[src/rtl/sw_pkg.sv]
// Shared constants and state encoding for the slide-switch debouncer.
package sw_pkg;

    localparam int unsigned N_SW_DEF            = 10;
    localparam int unsigned DEBOUNCE_CYCLES_DEF = 500000;
    localparam int unsigned CNT_W_DEF           = 20;

    typedef enum logic {
        ST_STABLE   = 1'b0,
        ST_COUNTING = 1'b1
    } db_state_e;

endpackage

[src/rtl/sw_debounce_if.sv]
// Switch conditioning bus: raw pins in, debounced levels and change pulses out.
interface sw_debounce_if
    import sw_pkg::*;
#(
    parameter int unsigned N_SW = N_SW_DEF
);

    logic [N_SW-1:0] sw_raw;
    logic [N_SW-1:0] sw_out;
    logic [N_SW-1:0] sw_changed;
    logic            any_change;

    modport master (
        output sw_raw,
        input  sw_out,
        input  sw_changed,
        input  any_change
    );

    modport slave (
        input  sw_raw,
        output sw_out,
        output sw_changed,
        output any_change
    );

endinterface

[src/rtl/sw_debounce_bit.sv]
// One switch channel: two-flop synchronizer, stability counter and accept FSM.
module sw_debounce_bit
    import sw_pkg::*;
#(
    parameter int unsigned DEBOUNCE_CYCLES = DEBOUNCE_CYCLES_DEF,
    parameter int unsigned CNT_W           = CNT_W_DEF
) (
    input  logic clk,
    input  logic reset_n,
    input  logic raw,
    output logic level,
    output logic changed
);

    localparam logic [CNT_W-1:0] CNT_LAST = CNT_W'(DEBOUNCE_CYCLES - 1);

    logic             sync1_q;
    logic             sync2_q;
    db_state_e        state_q, state_d;
    logic [CNT_W-1:0] cnt_q, cnt_d;
    logic             level_q, level_d;
    logic             changed_q, changed_d;

    always_ff @(posedge clk or negedge reset_n) begin
        if (!reset_n) begin
            sync1_q   <= 1'b0;
            sync2_q   <= 1'b0;
            state_q   <= ST_STABLE;
            cnt_q     <= '0;
            level_q   <= 1'b0;
            changed_q <= 1'b0;
        end else begin
            sync1_q   <= raw;
            sync2_q   <= sync1_q;
            state_q   <= state_d;
            cnt_q     <= cnt_d;
            level_q   <= level_d;
            changed_q <= changed_d;
        end
    end

    // Counter only runs while sync2 disagrees with the accepted level; any return resets it.
    always_comb begin
        state_d   = state_q;
        cnt_d     = cnt_q;
        level_d   = level_q;
        changed_d = 1'b0;
        unique case (state_q)
            ST_STABLE: begin
                if (sync2_q != level_q) begin
                    state_d = ST_COUNTING;
                    cnt_d   = CNT_W'(1);
                end
            end
            ST_COUNTING: begin
                if (sync2_q == level_q) begin
                    state_d = ST_STABLE;
                    cnt_d   = '0;
                end else if (cnt_q == CNT_LAST) begin
                    state_d   = ST_STABLE;
                    cnt_d     = '0;
                    level_d   = sync2_q;
                    changed_d = 1'b1;
                end else begin
                    cnt_d = cnt_q + CNT_W'(1);
                end
            end
            default: begin
                state_d = ST_STABLE;
                cnt_d   = '0;
            end
        endcase
    end

    assign level   = level_q;
    assign changed = changed_q;

endmodule

[src/rtl/sw_debounce.sv]
// Debounces N_SW asynchronous slide switches into a clean registered vector plus change pulses.
module sw_debounce
    import sw_pkg::*;
#(
    parameter int unsigned N_SW            = N_SW_DEF,
    parameter int unsigned DEBOUNCE_CYCLES = DEBOUNCE_CYCLES_DEF,
    parameter int unsigned CNT_W           = CNT_W_DEF
) (
    input  logic         clk,
    input  logic         reset_n,
    sw_debounce_if.slave sw
);

    logic [N_SW-1:0] level_w;
    logic [N_SW-1:0] changed_w;

    for (genvar i = 0; i < N_SW; i++) begin : g_bit
        sw_debounce_bit #(
            .DEBOUNCE_CYCLES (DEBOUNCE_CYCLES),
            .CNT_W           (CNT_W)
        ) u_bit (
            .clk     (clk),
            .reset_n (reset_n),
            .raw     (sw.sw_raw[i]),
            .level   (level_w[i]),
            .changed (changed_w[i])
        );
    end

    assign sw.sw_out     = level_w;
    assign sw.sw_changed = changed_w;
    assign sw.any_change = |changed_w;

endmodule

[src/flat_wrapper.sv]
// flat-port wrapper written by rule: the top's interface ports become plain ports
module sw_debounce_flat import sw_pkg::*;
#(
    parameter int unsigned N_SW            = N_SW_DEF,
    parameter int unsigned DEBOUNCE_CYCLES = DEBOUNCE_CYCLES_DEF,
    parameter int unsigned CNT_W           = CNT_W_DEF
)
  (clk, reset_n, sw_sw_raw, sw_sw_out, sw_sw_changed, sw_any_change);
  sw_debounce_if #(.N_SW(N_SW)) sw_i ();
  input  logic clk;
  input  logic reset_n;
  input wire logic [$bits(sw_i.sw_raw)-1:0] sw_sw_raw;
  output wire logic [$bits(sw_i.sw_out)-1:0] sw_sw_out;
  output wire logic [$bits(sw_i.sw_changed)-1:0] sw_sw_changed;
  output wire logic [$bits(sw_i.any_change)-1:0] sw_any_change;
  assign sw_i.sw_raw = sw_sw_raw;
  assign sw_sw_out = sw_i.sw_out;
  assign sw_sw_changed = sw_i.sw_changed;
  assign sw_any_change = sw_i.any_change;
  sw_debounce #(.N_SW(N_SW), .DEBOUNCE_CYCLES(DEBOUNCE_CYCLES), .CNT_W(CNT_W)) u_core (.clk(clk), .reset_n(reset_n), .sw(sw_i));
endmodule
[config.mk]
export PLATFORM = ihp-sg13g2
export DESIGN_NAME = sw_debounce_flat
export DESIGN_NICKNAME = d
export VERILOG_FILES = /design/src/rtl/sw_pkg.sv /design/src/rtl/sw_debounce_if.sv /design/src/rtl/sw_debounce_bit.sv /design/src/rtl/sw_debounce.sv /design/src/flat_wrapper.sv
export SDC_FILE = /design/constraint.sdc
export NUM_CORES = 1
export LEC_CHECK = 0
export BUFFER_PORTS_ARGS = -buffer_cell sg13g2_buf_2
export CAP_MARGIN = 20
export CELL_PAD_IN_SITES_DETAIL_PLACEMENT = 2
export CELL_PAD_IN_SITES_GLOBAL_PLACEMENT = 2
export CORE_ASPECT_RATIO = 0.5
export CORE_MARGIN = 24
export CORE_UTILIZATION = 30
export CTS_CLUSTER_DIAMETER = 80
export CTS_CLUSTER_SIZE = 5
export DETAILED_ROUTE_END_ITERATION = 10
export HOLD_SLACK_MARGIN = 0.1
export PLACE_DENSITY_LB_ADDON = 0.12
export SLEW_MARGIN = 10
export SYNTH_ARGS = -nofsm -noshare
export SYNTH_HDL_FRONTEND = slang
export SYNTH_SLANG_ARGS = --single-unit
[constraint.sdc]
create_clock -name clk -period 2.1 [get_ports clk]
set_input_delay 0.21 -clock clk [delete_from_list [all_inputs] [get_ports clk]]
set_output_delay 0.21 -clock clk [all_outputs]
set_load 0.02 [all_outputs]
==> results of run 1 <==
synthesized netlist by cell type, types with 37 or more instances:
cell	number
dfrbpq_1	250
nand2_1	131
and2_1	37
a21o_1	41
a21oi_1	83
nand4_1	100
o21ai_1	191
nor3_1	41
inv_1	83
nand3_1	167
nor2_1	131
buf_2	60
buf_1	119
cells in the final DEF (no fill, tap or decap), drive strengths merged, types with 13 or more instances in the layout:
master and instances:
inv 83, a22oi 36, and3 22, xor2 17, dfrbpq 250, nor4 43
nand3 167, nand2 133, and4 22, nor2 134, a21o 41, and2 38
a21oi 83, buf 230, nor3 48, nand2b 15, mux2 13, nand4 100
o21ai 191
worst register-to-register path: stages (launching register included):
cell      delay, ns
dfrbpq_1       0.24
nand4_1        0.45
nor3_2         0.37
nand4_1        0.22
nor4_1         0.19
a21o_1         0.12
where the power goes:
group	switching, mW	total (mW)	internal [mW]
Sequential	0.0580	6.59	6.53
Combinational	0.266	0.377	0.110
Clock	1.84	6.32	4.48
Total	2.16	13.3	11.1
stage by stage:
| step | util [%] | setup WS [ns] | std cells | instance area (µm²) |
|---|---|---|---|---|
| 2_1_floorplan | - | 0.876 | 1687 | 25700 |
| 3_3_place_gp | 29.8 | 0.556 | 1652 | 25200 |
| 3_5_place_dp | 29.8 | 0.457 | 1652 | 25200 |
| 4_1_cts | 33.5 | 0.417 | 1727 | 28300 |
| 5_1_grt | 33.5 | 0.269 | 1727 | 28300 |
| 6_report | 33.5 | 0.393 | 1727 | 28300 |
flip-flops by register name, summed over array words and instances (netlist names):
register / cells
u_core.g_bit.u_bit.cnt_q: 200
u_core.g_bit.u_bit.changed: 10
u_core.g_bit.u_bit.level: 10
u_core.g_bit.u_bit.state_q: 10
u_core.g_bit.u_bit.sync1_q: 10
u_core.g_bit.u_bit.sync2_q: 10
metal layers:
metal | vias up | global-route usage [%] | part of all wire, %
Metal4 | 0 | 0.0178 | 0.55
Metal3 | 70 | 9.13 | 43
Metal1 | 6160 | - | -
Metal5 | - | 0 | 0
Metal2 | 5644 | 14.7 | 56
cells by family (layout without fill, tap and decap cells):
kind of cell	Yosys count	after routing
AND/OR/NAND/NOR	763	763
buffers and inverters	283	323
multiplexers	13	13
XOR/XNOR	27	27
flip-flops	250	250
AO/OA/AOI/OAI	351	351
area by class of cell:
type / count / share of cell area, %
sequential: 250 / 43.3
multi-input combinational: 1154 / 39.6
clock buffer: 65 / 10.4
timing repair buffer: 175 / 5.12
inverter: 83 / 1.60
repair_timing:
item,4_1_cts,5_1_grt
hold endpoints to repair,10,0
endpoints found under the setup margin,0,0
hold buffers,10,0
gates resized for setup,0,0
setup buffers,0,0
worst max-delay path by stage:
| stage | startpoint | end | slack (ns) | depth (start not counted) |
|---|---|---|---|---|
| 3_5_place_dp | u_core.g_bit[7].u_bit.cnt_q[1] | u_core.g_bit[7].u_bit.cnt_q[17] | 0.46 | 5 |
| 5_1_grt | u_core.g_bit[7].u_bit.cnt_q[1] | u_core.g_bit[7].u_bit.cnt_q[17] | 0.27 | 5 |
| 4_1_cts | u_core.g_bit[7].u_bit.cnt_q[1] | u_core.g_bit[7].u_bit.cnt_q[17] | 0.42 | 5 |
| 2_1_floorplan | u_core.g_bit[3].u_bit.cnt_q[0] | u_core.g_bit[3].u_bit.level | 0.88 | 8 |
| 6_report | u_core.g_bit[7].u_bit.cnt_q[1] | u_core.g_bit[7].u_bit.cnt_q[17] | 0.39 | 5 |
| 3_3_place_gp | u_core.g_bit[8].u_bit.cnt_q[1] | u_core.g_bit[8].u_bit.level | 0.56 | 6 |
==> results.cfg, run 1 <==
[clock_network]
clk_latency_ns = 0.29
cts_buffers = 59
cts-root-buf = buf_16
clkTransAtPathRegs_ns = 0.02
clk_path_buf_depth = 3
htree_levels = 3
cts_tree = built
clkSinkCount = 250

[synth]
synth_cells = 1687
synth_top_area_share_pct = 47.7
synth_mux_area_share_pct = 0.918
yosysSeqAreaShare_pct = 47.7
synth_area_leaders = dfrbpq_1 48%, o21ai_1 6.7%, nand3_1 5.9%
yosysTopAreaCell = dfrbpq_1
synth_seq_cells = 250
syn_avg_cell_area_um2 = 15.2
synthXorXnorAreaFrac_pct = 1.53
synth_compound_area_share_pct = 13.2
synth_comb_area_leader = simple AND/OR/NAND/NOR gates
synthFlopType = dfrbpq_1
ys.warnings.count = 1
syn_area_mm2 = 0.0257
syn_nets = 1699
yosys.area_share.simple_pct = 27.9
synth.distinct_cells = 35

[sta]
clock_skew_ns = 0.00858
worstMarginPinSlew_ns = 0.495
hold_viol = 0
min_period_over_period_pct = 81.3
slew_viol_final = 0
drv_fanout = 0
finalSetupTns_ns = 0
slew_headroom_pct = 80.3
rsz0062_at_grt = no
holdWs_ns = 0.191
finalSetupViolations = 0
max_freq_ghz = 0.586
min_period_ns = 1.71

[pwr]
ir_drop_mv = 9.17
p_leak_nw = 3630
pwr_density_cell_mw_per_mm2 = 470
total_power_mw = 13.3

[worst_setup_path]
critPathRequiredTime_ns = 2.27
crit_chain = nand4_1, nor3_2, nand4_1, nor4_1, a21o_1
cpPeakStageDelay_ns = 0.45
cp-start-kind = flip-flop
crit_buf_inv = 0
critical-path-top-delay-family = simple AND/OR/NAND/NOR gates
critPathSlowestCell = nand4_1
reg2reg_depth = 5
timing.rr.end = u_core.g_bit[7].u_bit.cnt_q[17]
rrSetupSlack_ns = 0.39
crit_type = flip-flop to flip-flop
critPathMaxFanout = 8
cp-end-kind = flip-flop
crit_path_frequent_cell = nand4_1
cp_data_arrival_time_ns = 1.87
timing.rr.start = u_core.g_bit[7].u_bit.cnt_q[1]

[die]
die_h_um = 255
die_x_um = 462
design.core.area_mm2 = 0.0845
fp-row-count = 54
die-area_mm2 = 0.118
initial_utilization_pct = 30.4
io_pins = 33
well_tap_count = 0

[job]
cap_viol_max_count = 0

[detailed_routing]
wl_metal3_um = 23100
drc = 0
metal2_length_um = 30000
wl_metal4_um = 295
wl_per_cell_um = 30.9
num_vias = 11874
routed_via_density = 6.88
ant_nets = 0
drt-total-wl_um = 53400
drtIter0Drc = 591
drt-pass1-iter-count = 4

[global_routing]
grt_max_degree = 9
first_global_vias = 12831
antenna_found_initial = 0
grt_use_total_pct = 5.83
grt.overflow.total = 0
grt_pass1_wl_um = 86000

[cells_and_area]
antennaDiodeCount = 0
drive_above_1_share_pct = 7.82
area_growth_pct = 10.1
ff_latch_area_mm2 = 0.0122
finalNetCount = 1735
multi_input_area_mm2 = 0.0112
nFillCells = 5702

[outcome]
status = completed

[worst_hold_path]
holdCritStartpoint = u_core.g_bit[0].u_bit.sync1_q
holdPathStages = 0
min_to = u_core.g_bit[0].u_bit.sync2_q
holdCritPathClass = flip-flop to flip-flop

[place]
portBuffers = 32
dp_hpwl_um = 38600
gp_congestion = 0.458
(Power assumes the default switching activity.)
==> run 2, diff against run 1 <==
--- a/config.mk
+++ b/config.mk
@@ -5,6 +5,7 @@
 export SDC_FILE = /design/constraint.sdc
 export NUM_CORES = 1
 export LEC_CHECK = 0
+export ABC_AREA = 1
 export BUFFER_PORTS_ARGS = -buffer_cell sg13g2_buf_2
 export CAP_MARGIN = 20
 export CELL_PAD_IN_SITES_DETAIL_PLACEMENT = 2
==> constraint.sdc (replaced) <==
create_clock -name clk -period 1.4 [get_ports clk]
set_input_delay 0.14 -clock clk [delete_from_list [all_inputs] [get_ports clk]]
set_output_delay 0.14 -clock clk [all_outputs]
set_load 0.02 [all_outputs]
==> results.cfg, run 2 <==
[detailed_routing]
wl_metal4_um = 456
wl_per_cell_um = 26.2
drc = 0
drtIter0Drc = 391
num_vias = 11407
drt-total-wl_um = 52500
ant_nets = 0
routed_via_density = 5.70
wl_metal3_um = 20500
metal2_length_um = 31500
drt-pass1-iter-count = 4

[sta]
timing.final.ws_setup_ns = -0.263
slew_viol_final = 0
rsz0062_at_grt = yes
drv_fanout = 0
max_freq_ghz = 0.601
slew_headroom_pct = 89.7
hold_viol = 0
holdWs_ns = 0.191
min_period_ns = 1.66
finalSetupViolations = 70
finalSetupTns_ns = -10.26
clock_skew_ns = 0.00791
min_period_over_period_pct = 119
worstMarginPinSlew_ns = 0.258

[synth]
synth_seq_cells = 250
yosysTopAreaCell = dfrbpq_1
yosys-top-cells-count = 266 x inv_1, 250 x dfrbpq_1, 220 x nand2_1, 150 x o21ai_1, 121 x nor2_1
syn_area_mm2 = 0.0226
synthFlopType = dfrbpq_1
ys.warnings.count = 1
syn_avg_cell_area_um2 = 15.1
synth_area_leaders = dfrbpq_1 54%, nand2_1 7.1%, inv_1 6.4%
synth.distinct_cells = 29
synth.most_common_cell = inv_1
synth_top_area_share_pct = 54.3
yosysSeqAreaShare_pct = 54.3
synth_cells = 1497
syn_nets = 1509

[cells_and_area]
postLayoutCoreUtil_pct = 40.7
drive_above_1_share_pct = 20.0
finalNetCount = 2010
layout_common_cells = 359 x buf_1, 241 x inv_1, 235 x dfrbpq_1
area_growth_pct = 32.0
finalNonFillerCells = 2002
antennaDiodeCount = 0
top_register = u_core.g_bit.u_bit.cnt_q
final_cell_area_mm2 = 0.0298
layout_commonest_cell = buf_1
largest_reg_flops = 200

[place]
dpl_cell_area_mm2 = 0.0249
dpl_worst_slack_ns = -0.262
dp_hpwl_um = 37100
gp_congestion = 0.462
portBuffers = 32
dp_cells = 1771

[clock_network]
clkSinkCount = 250
cts_buffers = 59
cts-root-buf = buf_16
cts_tree = built
clkTransAtPathRegs_ns = 0.02
clk_path_buf_depth = 3
htree_levels = 3
clk_latency_ns = 0.28

[worst_setup_path]
cp_data_arrival_time_ns = 1.83
critPathRequiredTime_ns = 1.56
critPathMaxFanout = 5
cp-end-kind = flip-flop
cp-start-kind = flip-flop
crit_type = flip-flop to flip-flop
reg2reg_depth = 17

[global_routing]
grt_max_degree = 9
antenna_found_initial = 0
grt.overflow.total = 0
grt_pass1_wl_um = 85400
first_global_vias = 12903
grt_use_total_pct = 6.55

[die]
die-area_mm2 = 0.105
design.core.area_mm2 = 0.0732
io_pins = 33
initial_utilization_pct = 30.8
well_tap_count = 0
fp-row-count = 50
die_h_um = 242
die_x_um = 436

[worst_hold_path]
holdPathStages = 0
holdCritPathClass = flip-flop to flip-flop

[pwr]
p_leak_nw = 2850
ir_drop_mv = 19.5
pwr_density_cell_mw_per_mm2 = 670
total_power_mw = 20.0

[outcome]
status = finished, violations left
violations = setup timing

[job]
cap_viol_max_count = 0
-- run 2: cell count changes in the layout (fill, tap and decap cells not counted), moves of 46 or more --
cell,previous run,this run
buf_2,40,93
a21oi_1,83,37
nand2_2,2,76
nand3_1,167,109
buf_1,124,359
inv_1,83,241
nand4_1,100,44
nor2_2,3,58
-- run 2: layout make-up --
class,count,area (µm²)
Clock buffer,65,2950
Fill cell,4896,43400
Inverter,268,1510
Multi-Input combinational cell,936,9030
Sequential cell,250,12300
Timing Repair Buffer,483,4010
-- run 2: cell families after synthesis --
logic type | after synthesis | share of synthesized area (%)
AO/OA/AOI/OAI | 232 | 9.73
XOR/XNOR | 18 | 1.16
buffers and inverters | 311 | 7.87
flip-flops | 250 | 54.3
multiplexers | 10 | 0.804
AND/OR/NAND/NOR | 676 | 26.2
-- run 2: final timing paths --
| check | startpoint | end | slack, ns |
|---|---|---|---|
| max | u_core.g_bit[2].u_bit.cnt_q[0] | u_core.g_bit[2].u_bit.cnt_q[19] | -0.26 |
| min | u_core.g_bit[2].u_bit.sync1_q | u_core.g_bit[2].u_bit.sync2_q | 0.19 |
| max reg2reg | u_core.g_bit[2].u_bit.cnt_q[0] | u_core.g_bit[2].u_bit.cnt_q[19] | -0.26 |
| min reg2reg | u_core.g_bit[2].u_bit.sync1_q | u_core.g_bit[2].u_bit.sync2_q | 0.19 |
| max in group asynchronous | reset_n | u_core.g_bit[9].u_bit.cnt_q[5] | 0.69 |
| min in group asynchronous | reset_n | u_core.g_bit[8].u_bit.changed | 0.31 |
-- run 2: critical path, cell delays in order (launching register included) --
cell and delay, ns:
dfrbpq_2 0.18, nand2_2 0.06, nor2_2 0.08, nand2_2 0.06, nor2_2 0.06, nand3_1 0.11, nor2_2 0.09, nand2_2 0.07
nor2_2 0.08, nand2_2 0.06, nor2_2 0.08, nand2_2 0.06, nor3_2 0.15, buf_1 0.12, buf_1 0.07, nand4_1 0.09
nand3_1 0.07, nand2_1 0.05
-- run 2: timing repair --
item                       CTS  global route
setup buffers              164            98
resized for setup           75           112
pin swaps                   50            73
setup endpoints to repair   71           124
hold buffers                10             0
hold endpoints to repair    10             0
-- run 2: routing by layer --
metal / vias to the layer above / track usage [%] / share of wire (%)
Metal1: 6112 / - / -
Metal2: 5232 / 17.5 / 60
Metal3: 63 / 9.50 / 39
Metal4: 0 / 0.00401 / 0.87
Metal5: - / 0 / 0
-- run 2: power by group --
part | switching, mW | internal, mW
Combinational | 0.426 | 0.237
Sequential | 0.0431 | 9.81
Clock | 2.73 | 6.72
==> run 3, diff against run 2 <==
--- a/config.mk
+++ b/config.mk
@@ -12,7 +12,7 @@
 export CELL_PAD_IN_SITES_GLOBAL_PLACEMENT = 2
 export CORE_ASPECT_RATIO = 0.5
 export CORE_MARGIN = 24
-export CORE_UTILIZATION = 30
+export CORE_UTILIZATION = 26
 export CTS_CLUSTER_DIAMETER = 80
 export CTS_CLUSTER_SIZE = 5
 export DETAILED_ROUTE_END_ITERATION = 10
==> results.cfg, run 3 (synthesis gave the netlist of run 2 again) <==
[outcome]
status = finished, violations left
violations = setup timing

[sta]
min_period_ns = 1.78
min_period_over_period_pct = 127
timing.final.ws_setup_ns = -0.378
slew_viol_final = 0
finalSetupViolations = 77
rsz0062_at_grt = yes
max_freq_ghz = 0.563
worstMarginPinSlew_ns = 0.247
drv_fanout = 0
holdWs_ns = 0.189
clock_skew_ns = 0.00952
hold_viol = 0
slew_headroom_pct = 90.1

[cells_and_area]
largest_reg_flops = 200
layout_commonest_cell = buf_1
layout_common_cells = 392 x buf_1, 240 x inv_1, 235 x dfrbpq_1
drive_above_1_share_pct = 20.3
finalNetCount = 2054
antennaDiodeCount = 0
ff_latch_area_mm2 = 0.0123
postLayoutCoreUtil_pct = 35.6
area_growth_pct = 34.2
nFillCells = 5831
top_register = u_core.g_bit.u_bit.cnt_q
final_cell_area_mm2 = 0.0303
multi_input_area_mm2 = 0.00907

[detailed_routing]
wl_per_cell_um = 26.4
drt-pass1-iter-count = 4
drtIter0Drc = 342
ant_nets = 0
drt-total-wl_um = 54100
drc = 0
num_vias = 11629
routed_via_density = 5.68

[die]
well_tap_count = 0
design.core.area_mm2 = 0.0849
die-area_mm2 = 0.119
die_h_um = 256
initial_utilization_pct = 26.6
fp-row-count = 54
io_pins = 33
die_x_um = 465

[clock_network]
cts_tree = built
cts-root-buf = buf_16
htree_levels = 3
clkSinkCount = 250
clkTransAtPathRegs_ns = 0.02
clk_path_buf_depth = 3
clk_latency_ns = 0.29
cts_buffers = 59

[worst_setup_path]
timing.rr.end = u_core.g_bit[4].u_bit.cnt_q[2]
cp-end-kind = flip-flop
cp-start-kind = flip-flop
critical-path-top-delay-family = buffers and inverters
critPathSlowestCell = dfrbpq_1
reg2reg_depth = 20
critPathMaxFanout = 2
critPathRequiredTime_ns = 1.56
crit_path_frequent_cell = buf_1
rrSetupSlack_ns = -0.38
cp_num_cells = 20
crit_chain = buf_1, buf_1, buf_1, buf_1, buf_1, buf_1, buf_1, buf_1, buf_1, buf_1, buf_1, buf_1, buf_1, buf_1, buf_1, buf_2, nand2_2, nor2_2, xnor2_1, nor2_1
cp_data_arrival_time_ns = 1.94
crit_buf_inv = 16
timing.rr.start = u_core.g_bit[4].u_bit.cnt_q[0]
crit_type = flip-flop to flip-flop
cpPeakStageDelay_ns = 0.19

[place]
dpl_cell_area_mm2 = 0.0250
dp_hpwl_um = 37500
portBuffers = 32
dpl_worst_slack_ns = -0.276
gp_congestion = 0.455

[pwr]
pwr_density_cell_mw_per_mm2 = 662
ir_drop_mv = 19.9
p_leak_nw = 3550
total_power_mw = 20.1

[job]
cap_viol_max_count = 0

[global_routing]
grt.overflow.total = 0
antenna_found_initial = 0
grt_pass1_wl_um = 87700
first_global_vias = 13164
grt_max_degree = 9
grt_use_total_pct = 5.98

[worst_hold_path]
holdCritPathClass = input port to async pin
run 3: cell type report:
cell class / count / share of cell area [%]
timing repair buffer: 527 / 14.7
sequential: 250 / 40.5
multi-input combinational: 936 / 30.0
clock buffer: 65 / 9.74
inverter: 268 / 5.07
run 3: power by group:
group	switching (mW)	internal [mW]
logic	0.440	0.249
clock network	2.79	6.72
registers	0.0466	9.81
total	3.27	16.8
run 3: how the worst max path moves through the flow:
stage / startpoint / end / slack [ns]
floorplan: u_core.g_bit[5].u_bit.cnt_q[0] / u_core.g_bit[5].u_bit.cnt_q[19] / -0.20
global placement: u_core.g_bit[6].u_bit.cnt_q[0] / u_core.g_bit[6].u_bit.cnt_q[19] / -0.20
detailed placement: u_core.g_bit[1].u_bit.cnt_q[0] / u_core.g_bit[1].u_bit.cnt_q[18] / -0.28
CTS: u_core.g_bit[1].u_bit.cnt_q[0] / u_core.g_bit[1].u_bit.cnt_q[15] / -0.21
global route: u_core.g_bit[4].u_bit.cnt_q[0] / u_core.g_bit[4].u_bit.cnt_q[2] / -0.54
finish: u_core.g_bit[4].u_bit.cnt_q[0] / u_core.g_bit[4].u_bit.cnt_q[2] / -0.38
run 3: worst register-to-register path: cells and delay by family (launching register included):
kind / cells / stage delay (ns)
buffers and inverters: 16 / 1.20
flip-flops: 1 / 0.19
AND/OR/NAND/NOR: 3 / 0.16
XOR/XNOR: 1 / 0.09
run 3: repair_timing:
action,in CTS,in global routing
setup buffers,222,117
resized for setup,69,139
endpoints found under the hold margin,10,0
setup endpoints to repair,73,143
hold buffers,10,0
pin swaps,61,99
run 3: through the flow:
step / setup TNS, ns / instances
2_1_floorplan: -3.72 / 1497
3_3_place_gp: -6.16 / 1784
3_5_place_dp: -9.57 / 1784
4_1_cts: -9.62 / 2064
5_1_grt: -25.57 / 2046
6_report: -12.30 / 2046
run 3: per-layer routing:
metal | track usage (%) | wire length, µm
Metal4 | 0.0531 | 400
Metal3 | 9.26 | 22400
Metal5 | 0 | 0
Metal2 | 15.2 | 31200
